==> config.mk <==
export PLATFORM = ihp-sg13g2
export DESIGN_NAME = wb_port_arbiter
export DESIGN_NICKNAME = d
export VERILOG_FILES = /design/src/rtl/wb_port_arbiter.sv
export SDC_FILE = /design/constraint.sdc
export NUM_CORES = 1
export LEC_CHECK = 0
export BUFFER_PORTS_ARGS = -buffer_cell sg13g2_buf_4
export CORE_AREA = 17 17 175 178
export CTS_BUF_LIST = sg13g2_buf_2 sg13g2_buf_4 sg13g2_buf_8
export CTS_CLUSTER_SIZE = 8
export DETAILED_ROUTE_END_ITERATION = 10
export DIE_AREA = 0 0 192 195
export PLACE_DENSITY = 0.77
export SYNTH_ARGS = -nofsm -noshare
export SYNTH_HDL_FRONTEND = slang
export SYNTH_SLANG_ARGS = --single-unit
==> constraint.sdc <==
create_clock -name clock -period 5.5 [get_ports clock]
set_input_delay 1.1 -clock clock [delete_from_list [all_inputs] [get_ports clock]]
set_output_delay 1.1 -clock clock [all_outputs]
set_load 0.02 [all_outputs]
==> src/rtl/wb_port_arbiter.sv <==
// rtl/wb_port_arbiter.sv - round-robin arbiter sharing two regfile write ports among NUM_REQ units
// Optional WB_ARB_PERF_EN adds saturating perf_grants / perf_conflicts counters.
module wb_port_arbiter #(
  parameter int NUM_REQ = 4,
  parameter int XLEN    = 32
) (
  input  logic                     clock,
  input  logic                     reset,
  input  logic                     flush,
  input  logic [NUM_REQ-1:0]       req_valid,
  input  logic [NUM_REQ*5-1:0]     req_idx,
  input  logic [NUM_REQ*XLEN-1:0]  req_data,
  output logic [NUM_REQ-1:0]       req_ready,
  output logic                     write_en_1,
  output logic [4:0]               write_idx_1,
  output logic [XLEN-1:0]          write_data_1,
  output logic                     write_en_2,
  output logic [4:0]               write_idx_2,
  output logic [XLEN-1:0]          write_data_2
`ifdef WB_ARB_PERF_EN
  ,
  output logic [31:0]              perf_grants,
  output logic [15:0]              perf_conflicts
`endif
);

  localparam int PTR_W = $clog2(NUM_REQ);

  logic [PTR_W-1:0] rr_ptr_q, rr_ptr_d;
  logic [PTR_W:0]   pos;
  logic [PTR_W-1:0] cur, g1_sel, g2_sel, last_sel;
  logic [PTR_W:0]   last_inc;
  logic             g1_found, g2_found, conflict;
  logic             grant_ok, g1_v, g2_v, conflict_v;
  logic [4:0]       g1_idx, g2_idx;
  logic [XLEN-1:0]  g1_data, g2_data;

  logic             wen1_q, wen1_d, wen2_q, wen2_d;
  logic [4:0]       widx1_q, widx1_d, widx2_q, widx2_d;
  logic [XLEN-1:0]  wdata1_q, wdata1_d, wdata2_q, wdata2_d;

  // Scan from rr_ptr; a candidate matching grant 1's index is skipped, not granted.
  always_comb begin
    g1_found = 1'b0;
    g2_found = 1'b0;
    g1_sel   = '0;
    g2_sel   = '0;
    conflict = 1'b0;
    pos      = '0;
    cur      = '0;
    for (int k = 0; k < NUM_REQ; k++) begin
      pos = {1'b0, rr_ptr_q} + (PTR_W+1)'(k);
      if (pos >= (PTR_W+1)'(NUM_REQ)) pos = pos - (PTR_W+1)'(NUM_REQ);
      cur = pos[PTR_W-1:0];
      if (req_valid[cur]) begin
        if (!g1_found) begin
          g1_found = 1'b1;
          g1_sel   = cur;
        end else if (!g2_found) begin
          if (req_idx[int'(cur)*5 +: 5] != req_idx[int'(g1_sel)*5 +: 5]) begin
            g2_found = 1'b1;
            g2_sel   = cur;
          end else begin
            conflict = 1'b1;
          end
        end
      end
    end
  end

  assign grant_ok   = !reset && !flush;
  assign g1_v       = grant_ok && g1_found;
  assign g2_v       = grant_ok && g2_found;
  assign conflict_v = grant_ok && conflict;
  assign g1_idx     = req_idx[int'(g1_sel)*5 +: 5];
  assign g2_idx     = req_idx[int'(g2_sel)*5 +: 5];
  assign g1_data    = req_data[int'(g1_sel)*XLEN +: XLEN];
  assign g2_data    = req_data[int'(g2_sel)*XLEN +: XLEN];
  assign last_sel   = g2_v ? g2_sel : g1_sel;
  assign last_inc   = {1'b0, last_sel} + 1'b1;

  always_comb begin
    req_ready = '0;
    if (g1_v) req_ready[g1_sel] = 1'b1;
    if (g2_v) req_ready[g2_sel] = 1'b1;
  end

  // Index/data hold when a port is idle; x0 grants consume the request but never write.
  always_comb begin
    wen1_d   = 1'b0;
    wen2_d   = 1'b0;
    widx1_d  = widx1_q;
    widx2_d  = widx2_q;
    wdata1_d = wdata1_q;
    wdata2_d = wdata2_q;
    rr_ptr_d = rr_ptr_q;
    if (g1_v) begin
      wen1_d   = (g1_idx != 5'd0);
      widx1_d  = g1_idx;
      wdata1_d = g1_data;
      rr_ptr_d = (last_inc == (PTR_W+1)'(NUM_REQ)) ? '0 : last_inc[PTR_W-1:0];
    end
    if (g2_v) begin
      wen2_d   = (g2_idx != 5'd0);
      widx2_d  = g2_idx;
      wdata2_d = g2_data;
    end
  end

  always_ff @(posedge clock) begin
    if (reset) begin
      rr_ptr_q <= '0;
      wen1_q   <= 1'b0;
      wen2_q   <= 1'b0;
      widx1_q  <= '0;
      widx2_q  <= '0;
      wdata1_q <= '0;
      wdata2_q <= '0;
    end else begin
      rr_ptr_q <= rr_ptr_d;
      wen1_q   <= wen1_d;
      wen2_q   <= wen2_d;
      widx1_q  <= widx1_d;
      widx2_q  <= widx2_d;
      wdata1_q <= wdata1_d;
      wdata2_q <= wdata2_d;
    end
  end

  assign write_en_1   = wen1_q;
  assign write_idx_1  = widx1_q;
  assign write_data_1 = wdata1_q;
  assign write_en_2   = wen2_q;
  assign write_idx_2  = widx2_q;
  assign write_data_2 = wdata2_q;

`ifdef WB_ARB_PERF_EN
  logic [31:0] perf_grants_q, perf_grants_d;
  logic [15:0] perf_conflicts_q, perf_conflicts_d;
  logic [32:0] grants_sum;

  always_comb begin
    grants_sum       = {1'b0, perf_grants_q} + {31'b0, g1_v} + {31'b0, g2_v};
    perf_grants_d    = grants_sum[32] ? 32'hFFFF_FFFF : grants_sum[31:0];
    perf_conflicts_d = perf_conflicts_q;
    if (conflict_v && perf_conflicts_q != 16'hFFFF) perf_conflicts_d = perf_conflicts_q + 16'd1;
  end

  always_ff @(posedge clock) begin
    if (reset) begin
      perf_grants_q    <= '0;
      perf_conflicts_q <= '0;
    end else begin
      perf_grants_q    <= perf_grants_d;
      perf_conflicts_q <= perf_conflicts_d;
    end
  end

  assign perf_grants    = perf_grants_q;
  assign perf_conflicts = perf_conflicts_q;
`endif

  a_no_dup_write: assert property (@(posedge clock) disable iff (reset)
    !(write_en_1 && write_en_2) || (write_idx_1 != write_idx_2));

  for (genvar i = 0; i < NUM_REQ; i++) begin : g_idx_known
    a_idx_known: assert property (@(posedge clock) disable iff (reset)
      !req_valid[i] || !$isunknown(req_idx[i*5 +: 5]));
  end

endmodule
Word-level counts from Yosys, hierarchy flattened --
Cells that the tools add are included.
Word-level totals: register bits 78, bits of input ports 155, output and inout port bits 80, logic and storage cells 116
Operators by class: add/sub/neg operators 8, multipliers 8, magnitude comparators 12, equality and inequality tests 4, shifts and indexed selects 10, muxes and demuxes 53, bitwise gates (word level) 3, reduce and logical (&&, ||, !) cells 11
Operators with widths (number):
- 128-bit by 8-bit indexed part select with 32-bit output | 2
- 20-bit by 6-bit indexed part select with 5-bit output | 8
- 2-bit 2-to-1 mux | 24
- 2-bit by 3-bit multiplier with 5-bit output (second input constant) | 8
- 1-bit 2-to-1 mux | 21
- 2-bit by 3-bit < comparator with 1-bit output (second input constant) | 6
- 5-bit != test | 3
- 5-bit nonzero test | 2
- 3-bit greater-or-equal comparator (second input constant) | 3
- 1-bit binary-select mux with 2-bit select | 4
- 4-bit 2-to-1 mux | 2
- 2-bit by 1-bit subtractor with 2-bit output (second input constant) | 4
- 2-bit by 1-bit adder with 3-bit output (second input constant) | 2
- 2-bit by 2-bit adder with 3-bit output (second input constant) | 2
- 1-bit logical AND | 5
- 1-bit demux with 2-bit select | 2
- 2-bit by 1-bit greater-or-equal comparator with 1-bit output (second input constant) | 2
- 4-bit OR | 1
- 2-bit OR reduction | 2
- 3-bit == test (second input constant) | 1
- 2-bit by 3-bit greater-or-equal comparator with 1-bit output (second input constant) | 1
- 1-bit zero test | 2
- 1-bit inverter | 2

Logic depth before layout (Yosys ltp) --
Gate-level depths: netlist of the first run.
word-level depth 25, gate-level depth with buffers 19, depth with buffers taken out 12

Worst setup path after synthesis of the first run --
OpenSTA, ideal clock, no wires.
kind in2out, from input port req_valid[0], to output port req_ready[3], arrival 2.806 ns, data required time 4.400 ns, setup slack 1.594 ns, stages 14, cell sequence buf_4 -> mux2_1 -> a22oi_1 -> buf_4 -> mux4_1 -> xnor2_1 -> a221oi_1 -> a21o_1 -> and4_1 -> o21ai_1 -> buf_4 -> buf_4 -> nor3_1 -> a21o_1
Between the ends: word-level cells in the longest chain between the ends 23
Ends and longest elaborated chain:
- start: declaration | line 10 | input logic [NUM_REQ-1:0] req_valid,
- 1-bit binary-select mux with 2-bit select | line 55 | if (req_valid[cur]) begin
- 1-bit 2-to-1 mux (implied by the code) | line 55
- 2-bit 2-to-1 mux | line 55
- 2-bit by 3-bit multiplier with 5-bit output | line 60 | if (req_idx[int'(cur)*5 +: 5] != req_idx[int'(g1_sel)*5 +: 5]) begin
- 20-bit by 6-bit indexed part select with 5-bit output | line 60
- 5-bit != test | line 60
- 2-bit 2-to-1 mux | line 60
- 2-bit 2-to-1 mux | line 56 | if (!g1_found) begin
- [... 7 more ...]
- 2-bit 2-to-1 mux | line 56
- 2-bit 2-to-1 mux | line 55
- 2-bit by 3-bit < comparator with 1-bit output (implied by the code) or 2-bit by 1-bit greater-or-equal comparator with 1-bit output (tied branches) | line 85 | if (g2_v) req_ready[g2_sel] = 1'b1;
- 1-bit logical AND (implied by the code) | line 85
- 1-bit 2-to-1 mux (implied by the code) | line 85
- 1-bit demux with 2-bit select | line 85
- 4-bit OR (no source line)
- 4-bit 2-to-1 mux * | line 85
- end: declaration | line 13 | output logic [NUM_REQ-1:0] req_ready,
Every way passes the cells marked *; elsewhere a longest branch is shown, timed or not. The select of a mux whose other input is x is not followed.

Final worst setup path of the first run --
from input port req_valid[3], to output port req_ready[3]
Same word-level chain as after synthesis.

==> flow_summary.json, run 1 <==
{
  "status": "finished with violations",
  "violations": "max-fanout violations",
  "setup_violations": 0,
  "grt_usage": 0.108,
  "synth_comb_area_leader": "multiplexers",
  "synth_xor_area_frac": 0.0106,
  "hold_buffers": 0,
  "timing.fmax_mhz": 217,
  "peakVddDrop_uv": 1940,
  "cts_max_path_buffers": 2,
  "metal3_length_mm": 13.5,
  "n_fill_cell": 1223,
  "post-synth-top-count-cell": "mux4_1",
  "nNetsFinal": 1167,
  "fin_cells": 1012,
  "netSwitchingPower_uw": 641,
  "drtAntennaViolNets": 0,
  "overflow": 0,
  "hold_class": "register to register",
  "synthCells": 694,
  "cap_violations": 0,
  "synth_simple_gate_area_share": 0.137,
  "netlist_top_cells_area": "dfrbpq_1 (31%), mux4_1 (29%), nand2_1 (5.1%)",
  "yosys_warnings": 1,
  "finalSetupTns_ns": 0,
  "p_leak_uw": 0.676,
  "fp-row-count": 42,
  "cts_setup_buffers": 0,
  "synth_cell_types": 37,
  "die_area_um2": 37400,
  "endpoint_kind": "primary output",
  "synth.area.mux_share": 0.297,
  "routedWlPerCell_um": 30.9,
  "die_w_um": 192,
  "clk_pin_slew_worst_paths_ns": 0.03,
  "dpl_cell_area_um2": 15800,
  "hold_violations": 0,
  "drt_iter0_drc": 353,
  "power_frac_seq": 0.396,
  "fin_crit_ns": 4.62,
  "routed_via_density": 6.21,
  "coreArea_um2": 25000,
  "critPathArrivalTime_ns": 3.52,
  "avgSynthCellArea_um2": 17.8,
  "synth_common_cells": "mux4_1 (93), nand2_1 (87), dfrbpq_1 (78)",
  "drc": 0,
  "h-tree-depth": 4,
  "grt_pass1_vias": 6359,
  "grt_max_degree": 17,
  "slew_headroom": 0.799,
  "start_util": 0.493,
  "synth_compound_area_frac": 0.137,
  "stdcell_area_um2": 16200,
  "areaGrowthSynthToFinish_pct": 31.6,
  "metal4WireLength_um": 794,
  "clockRootBuffer": "buf_8",
  "tightestPinTransition_ns": 0.505,
  "p_int_uw": 1710,
  "ys_seq_area_frac": 0.310,
  "whs_path_depth": 2,
  "post-dp-hpwl_mm": 26.3,
  "synth_largest_area_cell": "dfrbpq_1",
  "finalCritPeriodShare": 0.840,
  "drive_gt1_frac": 0.256,
  "cts_tree": "built",
  "portBuffers": 234,
  "place_inst": 993,
  "powerDensity_nw_per_um2": 145,
  "finalWorstSetupSlack_ns": 0.882,
  "cts_resized": 0,
  "clock_sinks": 78,
  "routed_wl_mm": 31.3,
  "critical_path_class": "primary input to primary output",
  "clk_latency_ns": 0.23,
  "drv_fanout": 1,
  "finalClockSkew_ns": 0.00432,
  "vias": 6286,
  "synth.top_cell.area_share": 0.310,
  "grt_pass1_wl_mm": 46.5,
  "taps": 0,
  "critPathMaxFanout": 8,
  "die_h_um": 195,
  "crit_path_start_kind": "primary input",
  "place_ws_ns": 0.925,
  "comb_power_share": 0.447,
  "n_antenna_cell": 0,
  "swShare": 0.272,
  "worst_r2r_path_depth": 16,
  "ios": 235,
  "ys.flop_type": "dfrbpq_1",
  "ys_ff_latch": 78,
  "drt-pass1-iter-count": 4,
  "antenna_found_initial": 0,
  "gp_congestion": 0.486,
  "numCtsBuffers": 17,
  "rsz0062_at_grt": "no",
  "ff2ff_setup_slack_ns": 1.75,
  "slew_viol_final": 0,
  "syn-cell-area_um2": 12300,
  "metal2Wirelength_mm": 17.0,
  "clkPwrFrac": 0.157,
  "worstPathRequired_ns": 4.40
}
==> kinds of logic after synthesis <==
logic type      count (synthesis)
compound gates                165
xor+xnor                        9
buf+inv                       142
flops                          78
mux                            99
other cells                     1
simple gates                  200
==> final cells by class <==
cell class              instances  area [µm²]  share of cell area
tie cells                      78         566              0.0349
clock inverters                 2        10.9            0.000672
repair buffers                311        3960               0.244
inverters                      53         294              0.0181
clock buffers                  17         401              0.0247
flip-flops and latches         78        3820               0.236
multi-input cells             473        7160               0.442
==> worst paths after layout <==
kind                                                  start                            end
worst max-delay path                           req_valid[3]                   req_ready[3]
worst min register to register  write_idx_1[1]$_SDFFE_PP0P_    write_idx_1[1]$_SDFFE_PP0P_
worst max register to register     rr_ptr_q[1]$_SDFFE_PP0P_  write_data_2[19]$_SDFFE_PP0P_
worst min-delay path            write_idx_1[1]$_SDFFE_PP0P_    write_idx_1[1]$_SDFFE_PP0P_
==> placed cells by master (no fill, tap or decap), drive strengths merged, types with 23 or more instances in the layout <==
master / synthesis / routed
o21ai: 69 / 69
inv: 53 / 55
buf: 89 / 328
nand2: 88 / 88
a22oi: 49 / 49
nor2: 27 / 27
a21oi: 23 / 23
dfrbpq: 78 / 78
mux4: 93 / 93
tiehi: 1 / 78
==> worst max-delay path: stages <==
cell,delay (ns)
buf_4,0.08
buf_1,0.17
nand2_1,0.15
a22oi_1,0.21
buf_1,0.22
mux4_1,0.28
xnor2_1,0.11
a221oi_1,0.14
a21o_1,0.21
and4_1,0.19
o21ai_1,0.27
nor3_1,0.17
a21o_1,0.12
buf_4,0.11
==> metrics by stage <==
step                      hold WS [ns]  total power (µW)   util
after CTS                        0.297              2350  0.649
after detailed placement         0.290              1980  0.632
final                            0.294              2350  0.649
after global routing             0.313              2450  0.649
after global placement           0.284              1970  0.632
after floorplan                  0.332              1710      -
==> per-layer routing <==
metal | share of wire | track usage
Metal2 | 0.54 | 0.277
Metal3 | 0.43 | 0.165
Metal5 | 0 | 0
Metal4 | 0.025 | 0.000116
==> sequential cells by signal (all words and copies together), names as in the netlist <==
register	flops
write_data_1	32
write_en_1	1
rr_ptr_q	2
write_idx_1	5
write_idx_2	5
write_data_2	32
write_en_2	1
==> power groups by stage <==
stage / logic [µW] / registers [µW] / clock network (µW)
after CTS: 1050 / 931 / 375
after global placement: 1040 / 935 / 0
after detailed placement: 1040 / 937 / 0
after global routing: 1110 / 938 / 396
after floorplan: 732 / 982 / 0
final: 1050 / 931 / 370
Power figures use the tool's default switching activity.
==> run 2: changes to the inputs <==
==> constraint.sdc (replaced) <==
create_clock -name clock -period 4.58 [get_ports clock]
set_input_delay 0.916 -clock clock [delete_from_list [all_inputs] [get_ports clock]]
set_output_delay 0.916 -clock clock [all_outputs]
set_load 0.02 [all_outputs]
==> run 2 against run 1 <==
Against the previous run:
- the run still ends with max-fanout violations unresolved
- register-to-register slack worse by 0.83 ns
- critical path depth up 2
- setup slack worse by 0.47 ns
- first-iteration DRC count up 0.28%
- utilization about the same
- sequential cell count unchanged
- count of clock-buffer cells in the layout unchanged
- combinational power up 20%
- final cell count unchanged
- cell area about the same
==> flow_summary.json, run 2 (same netlist as run 1, synthesis figures left out) <==
{
  "status": "finished with violations",
  "violations": "max-fanout violations",
  "routed_via_density": 6.25,
  "grt_pass1_wl_mm": 46.7,
  "critPathArrivalTime_ns": 3.25,
  "setup_violations": 0,
  "metal4WireLength_um": 968,
  "drive_gt1_frac": 0.257,
  "peakVddDrop_uv": 2490,
  "h-tree-depth": 4,
  "power_frac_seq": 0.397,
  "p_int_uw": 2060,
  "place_ws_ns": 0.460,
  "portBuffers": 234,
  "die_area_um2": 37400,
  "final_common_cell": "buf_4",
  "crit_path_start_kind": "primary input",
  "multi_input_area_um2": 7160,
  "critical_path_class": "primary input to primary output",
  "numCtsBuffers": 17,
  "metal3_length_mm": 13.6,
  "critPathMaxFanout": 8,
  "drt_iter0_drc": 354,
  "antenna_found_initial": 0,
  "clock_sinks": 78,
  "netSwitchingPower_uw": 767,
  "grt_max_degree": 17,
  "overflow": 0,
  "place_inst": 993,
  "n_fill_cell": 1188,
  "finalSetupTns_ns": 0,
  "clockRootBuffer": "buf_8",
  "nNetsFinal": 1167,
  "clk_latency_ns": 0.23,
  "tightestPinTransition_ns": 0.489,
  "comb_power_share": 0.446,
  "drc": 0,
  "clkPwrFrac": 0.158,
  "cts_tree": "built",
  "hold_class": "register to register",
  "drtAntennaViolNets": 0,
  "ios": 235,
  "p_leak_uw": 0.684,
  "dpl_cell_area_um2": 15800,
  "grt_usage": 0.108,
  "fin_cells": 1012,
  "seqCellArea_um2": 3820,
  "routedWlPerCell_um": 31.1,
  "finalCritPeriodShare": 0.910,
  "drv_fanout": 1,
  "endpoint_kind": "primary output",
  "hold_buffers": 0,
  "post-dp-hpwl_mm": 26.4,
  "n_antenna_cell": 0,
  "timing.fmax_mhz": 240,
  "slew_viol_final": 0,
  "final_cell_mix": "buf_4 (234), mux4_1 (93), nand2_1 (87), dfrbpq_1 (78), tiehi (78)",
  "worstPathRequired_ns": 3.66,
  "cts_max_path_buffers": 2,
  "fin_crit_ns": 4.17,
  "taps": 0,
  "slew_headroom": 0.805,
  "swShare": 0.272,
  "clk_pin_slew_worst_paths_ns": 0.03,
  "grt_pass1_vias": 6363,
  "stdcell_area_um2": 16200,
  "die_w_um": 192,
  "hold_violations": 0,
  "rsz0062_at_grt": "no",
  "coreArea_um2": 25000,
  "cts_setup_buffers": 0,
  "powerDensity_nw_per_um2": 174,
  "drt-pass1-iter-count": 4,
  "cts_resized": 0,
  "vias": 6328,
  "areaGrowthSynthToFinish_pct": 31.6,
  "metal2Wirelength_mm": 17.0,
  "gp_congestion": 0.481,
  "finalClockSkew_ns": 0.00405,
  "finalWorstSetupSlack_ns": 0.411,
  "start_util": 0.493,
  "fp-row-count": 42,
  "die_h_um": 195,
  "cap_violations": 0,
  "routed_wl_mm": 31.5
}
run 2: cell count changes in the layout (fill, tap and decap cells not counted):
cell	previous run	this run
buf_1	77	76
buf_2	0	1
run 2: worst paths after layout:
path	end	slack, ns	depth (start not counted)	start
worst max-delay path	req_ready[2]	0.41	16	req_valid[2]
worst min register to register	write_data_1[1]$_SDFFE_PP0P_	0.29	2	write_data_1[1]$_SDFFE_PP0P_
worst max register to register	write_data_2[9]$_SDFFE_PP0P_	0.92	18	rr_ptr_q[1]$_SDFFE_PP0P_
worst min-delay path	write_data_1[1]$_SDFFE_PP0P_	0.29	2	write_data_1[1]$_SDFFE_PP0P_
run 2: power groups by stage:
stage	combinational, µW	clock (µW)	sequential (µW)
final	1260	445	1120
after global placement	1240	0	1120
after detailed placement	1250	0	1130
after CTS	1250	451	1120
after global routing	1330	474	1130
after floorplan	879	0	1180
run 2: stage by stage:
step | hold WS, ns | total power [µW] | utilization
2_1_floorplan | 0.332 | 2060 | -
3_3_place_gp | 0.284 | 2370 | 0.632
3_5_place_dp | 0.289 | 2380 | 0.632
4_1_cts | 0.297 | 2830 | 0.649
5_1_grt | 0.311 | 2930 | 0.649
6_report | 0.295 | 2820 | 0.649
run 2: final cells by class:
| type | instances | area share |
|---|---|---|
| Timing Repair Buffer | 311 | 0.244 |
| Clock buffer | 17 | 0.0247 |
| Clock inverter | 2 | 0.000672 |
| Tie cell | 78 | 0.0349 |
| Inverter | 53 | 0.0181 |
| Multi-Input combinational cell | 473 | 0.442 |
| Sequential cell | 78 | 0.236 |
run 2: critical path, cell delays in order:
cell     delay (ns)
buf_4          0.08
buf_1          0.14
buf_1          0.18
nor2b_2        0.19
o21ai_1        0.08
a22oi_1        0.30
mux4_1         0.22
xnor2_1        0.10
nand4_1        0.15
or2_1          0.14
and4_1         0.09
o21ai_1        0.15
buf_1          0.23
nor3_1         0.07
or2_1          0.12
buf_4          0.09
run 2: routing by layer:
metal   global-route usage  share of wire  vias to the layer above
Metal3               0.163           0.43                      183
Metal1                   -              -                     3263
Metal5                   0              0                        -
Metal2               0.283           0.54                     2882
Metal4                   0          0.031                        0
==> run 3: changes to the inputs <==
--- a/config.mk
+++ b/config.mk
@@ -5,13 +5,13 @@
 export SDC_FILE = /design/constraint.sdc
 export NUM_CORES = 1
 export LEC_CHECK = 0
-export BUFFER_PORTS_ARGS = -buffer_cell sg13g2_buf_4
 export CORE_AREA = 17 17 175 178
 export CTS_BUF_LIST = sg13g2_buf_2 sg13g2_buf_4 sg13g2_buf_8
 export CTS_CLUSTER_SIZE = 8
 export DETAILED_ROUTE_END_ITERATION = 10
 export DIE_AREA = 0 0 192 195
-export PLACE_DENSITY = 0.77
+export DONT_BUFFER_PORTS = 1
+export PLACE_DENSITY = 0.66
 export SYNTH_ARGS = -nofsm -noshare
 export SYNTH_HDL_FRONTEND = slang
 export SYNTH_SLANG_ARGS = --single-unit
==> run 3 against run 2 <==
Against the previous run:
- the run still ends with max-fanout violations unresolved
- routed wire length decreased by 5.7%
- register-to-register slack worse by 0.07 ns
- sequential share of layout area is 6.4 points higher
- power fell by 8.3%
- sequential cell count did not move
- global-route usage is 0.62 points lower
- largest cell class unchanged
- highest routed layer unchanged
==> flow_summary.json, run 3 (same netlist as run 1, synthesis figures left out) <==
{
  "cts_max_path_buffers": 2,
  "ff2ff_setup_slack_ns": 0.85,
  "worst_r2r_path_depth": 16,
  "clk_latency_ns": 0.23,
  "drt-pass1-iter-count": 5,
  "routed_via_density": 7.52,
  "finalCritPeriodShare": 0.870,
  "post-dp-hpwl_mm": 24.7,
  "clock_sinks": 78,
  "die_area_um2": 37400,
  "cap_violations": 0,
  "place_inst": 748,
  "numCtsBuffers": 17,
  "status": "finished with violations",
  "clk_pin_slew_worst_paths_ns": 0.03,
  "worstPathRequired_ns": 3.66,
  "portBuffers": 0,
  "routed_wl_mm": 29.7,
  "ios": 235,
  "cts_resized": 0,
  "metal4WireLength_mm": 1.51,
  "antenna_found_initial": 0,
  "die_w_um": 192,
  "worstReg2RegEnd": "write_data_2[12]$_SDFFE_PP0P_",
  "final_cell_mix": "mux4_1 (93), nand2_1 (87), dfrbpq_1 (78), tiehi (78), o21ai_1 (69)",
  "critPathMaxFanout": 13,
  "overflow": 0,
  "metal2Wirelength_mm": 15.8,
  "die_h_um": 195,
  "cts_setup_buffers": 0,
  "cts_tree": "built",
  "violations": "max-fanout violations",
  "timing.fmax_mhz": 251,
  "hold_violations": 0,
  "critical_path_class": "primary input to primary output",
  "crit_path_start_kind": "primary input",
  "metal3_length_mm": 12.4,
  "taps": 0,
  "routedWlPerCell_um": 38.7,
  "hold_class": "register to register",
  "vias": 5765,
  "grt_pass1_vias": 5536,
  "peakVddDrop_uv": 2170,
  "tightestPinTransition_ns": 0.549,
  "p_int_uw": 1890,
  "crit_path_end": "req_ready[0]",
  "netSwitchingPower_uw": 701,
  "grt_usage": 0.102,
  "slew_viol_final": 0,
  "finalClockSkew_ns": 0.00506,
  "whs_path_depth": 2,
  "fp-row-count": 42,
  "nNetsFinal": 922,
  "h-tree-depth": 4,
  "slew_headroom": 0.781,
  "areaGrowthSynthToFinish_pct": 3.37,
  "clkPwrFrac": 0.173,
  "drt_iter0_drc": 314,
  "fin_crit_ns": 3.98,
  "powerDensity_nw_per_um2": 203,
  "n_antenna_cell": 0,
  "fin_cells": 767,
  "coreArea_um2": 25000,
  "crit_start": "req_valid[3]",
  "setup_violations": 0,
  "gp_congestion": 0.495,
  "finalSetupTns_ns": 0,
  "comb_power_share": 0.361,
  "grt_max_degree": 21,
  "drv_fanout": 1,
  "grt_pass1_wl_mm": 43.5,
  "p_leak_uw": 0.832,
  "drc": 0,
  "final_common_cell": "mux4_1",
  "hold_buffers": 0,
  "drive_gt1_frac": 0.0339,
  "endpoint_kind": "primary output",
  "swShare": 0.271,
  "start_util": 0.493,
  "rr_startpoint": "rr_ptr_q[1]$_SDFFE_PP0P_",
  "drtAntennaViolNets": 0,
  "critPathArrivalTime_ns": 3.07,
  "clockRootBuffer": "buf_8",
  "power_frac_seq": 0.466,
  "rsz0062_at_grt": "no"
}
==> run 3: changes by cell type in the layout (fill, tap and decap cells not counted) <==
cell	change
buf_4	-234
buf_1	-11
==> run 3: how the worst min path moves through the flow <==
| stage | from | to | slack, ns |
|---|---|---|---|
| finish | write_data_1[22]$_SDFFE_PP0P_ | write_data_1[22]$_SDFFE_PP0P_ | 0.37 |
| global route | write_data_1[22]$_SDFFE_PP0P_ | write_data_1[22]$_SDFFE_PP0P_ | 0.39 |
| CTS | write_data_1[19]$_SDFFE_PP0P_ | write_data_1[19]$_SDFFE_PP0P_ | 0.38 |
| detailed placement | write_data_1[19]$_SDFFE_PP0P_ | write_data_1[19]$_SDFFE_PP0P_ | 0.37 |
| global placement | write_data_1[18]$_SDFFE_PP0P_ | write_data_1[18]$_SDFFE_PP0P_ | 0.36 |
| floorplan | write_data_1[0]$_SDFFE_PP0P_ | write_data_1[0]$_SDFFE_PP0P_ | 0.33 |
==> run 3: layout make-up <==
cell class                 count  area (µm²)
clock buffer                  17         401
multi-input combinational    473        7160
inverter                      53         294
tie                           78         566
clock inverter                 2        10.9
timing repair buffer          66         481
sequential                    78        3820
fill                        1402       12300
==> run 3: routing by layer <==
| metal | vias to the layer above | part of all wire | track usage |
|---|---|---|---|
| Metal5 | - | 0 | 0 |
| Metal2 | 2751 | 0.53 | 0.272 |
| Metal1 | 2774 | - | - |
| Metal4 | 0 | 0.051 | 0.00139 |
| Metal3 | 240 | 0.42 | 0.148 |
==> run 3: critical path, cell delays in order <==
cell and delay, ns:
nand2_1 0.09, a22oi_1 0.27, buf_1 0.21, or2_1 0.10
a221oi_1 0.09, or3_1 0.18, a221oi_1 0.19, a21o_1 0.20
o21ai_1 0.10, nand2b_1 0.29, o21ai_1 0.42
==> run 3: power groups by stage <==
stage                     clock network, µW  logic (µW)  registers [µW]
after detailed placement                  0         927            1220
after global routing                    481         994            1220
after floorplan                           0         879            1180
final                                   448         934            1210
after global placement                    0         908            1220
after CTS                               457         929            1210
==> run 3: per-stage QoR <==
stage | util | power (µW) | setup WS [ns] | instance area (µm²) | hold slack, ns
3_5_place_dp | 0.493 | 2150 | 0.518 | 12300 | 0.367
5_1_grt | 0.510 | 2690 | 0.378 | 12700 | 0.390
3_3_place_gp | 0.493 | 2130 | 0.646 | 12300 | 0.361
4_1_cts | 0.510 | 2600 | 0.604 | 12700 | 0.377
2_1_floorplan | - | 2060 | 1.04 | 12900 | 0.332
6_report | 0.510 | 2590 | 0.597 | 12700 | 0.372
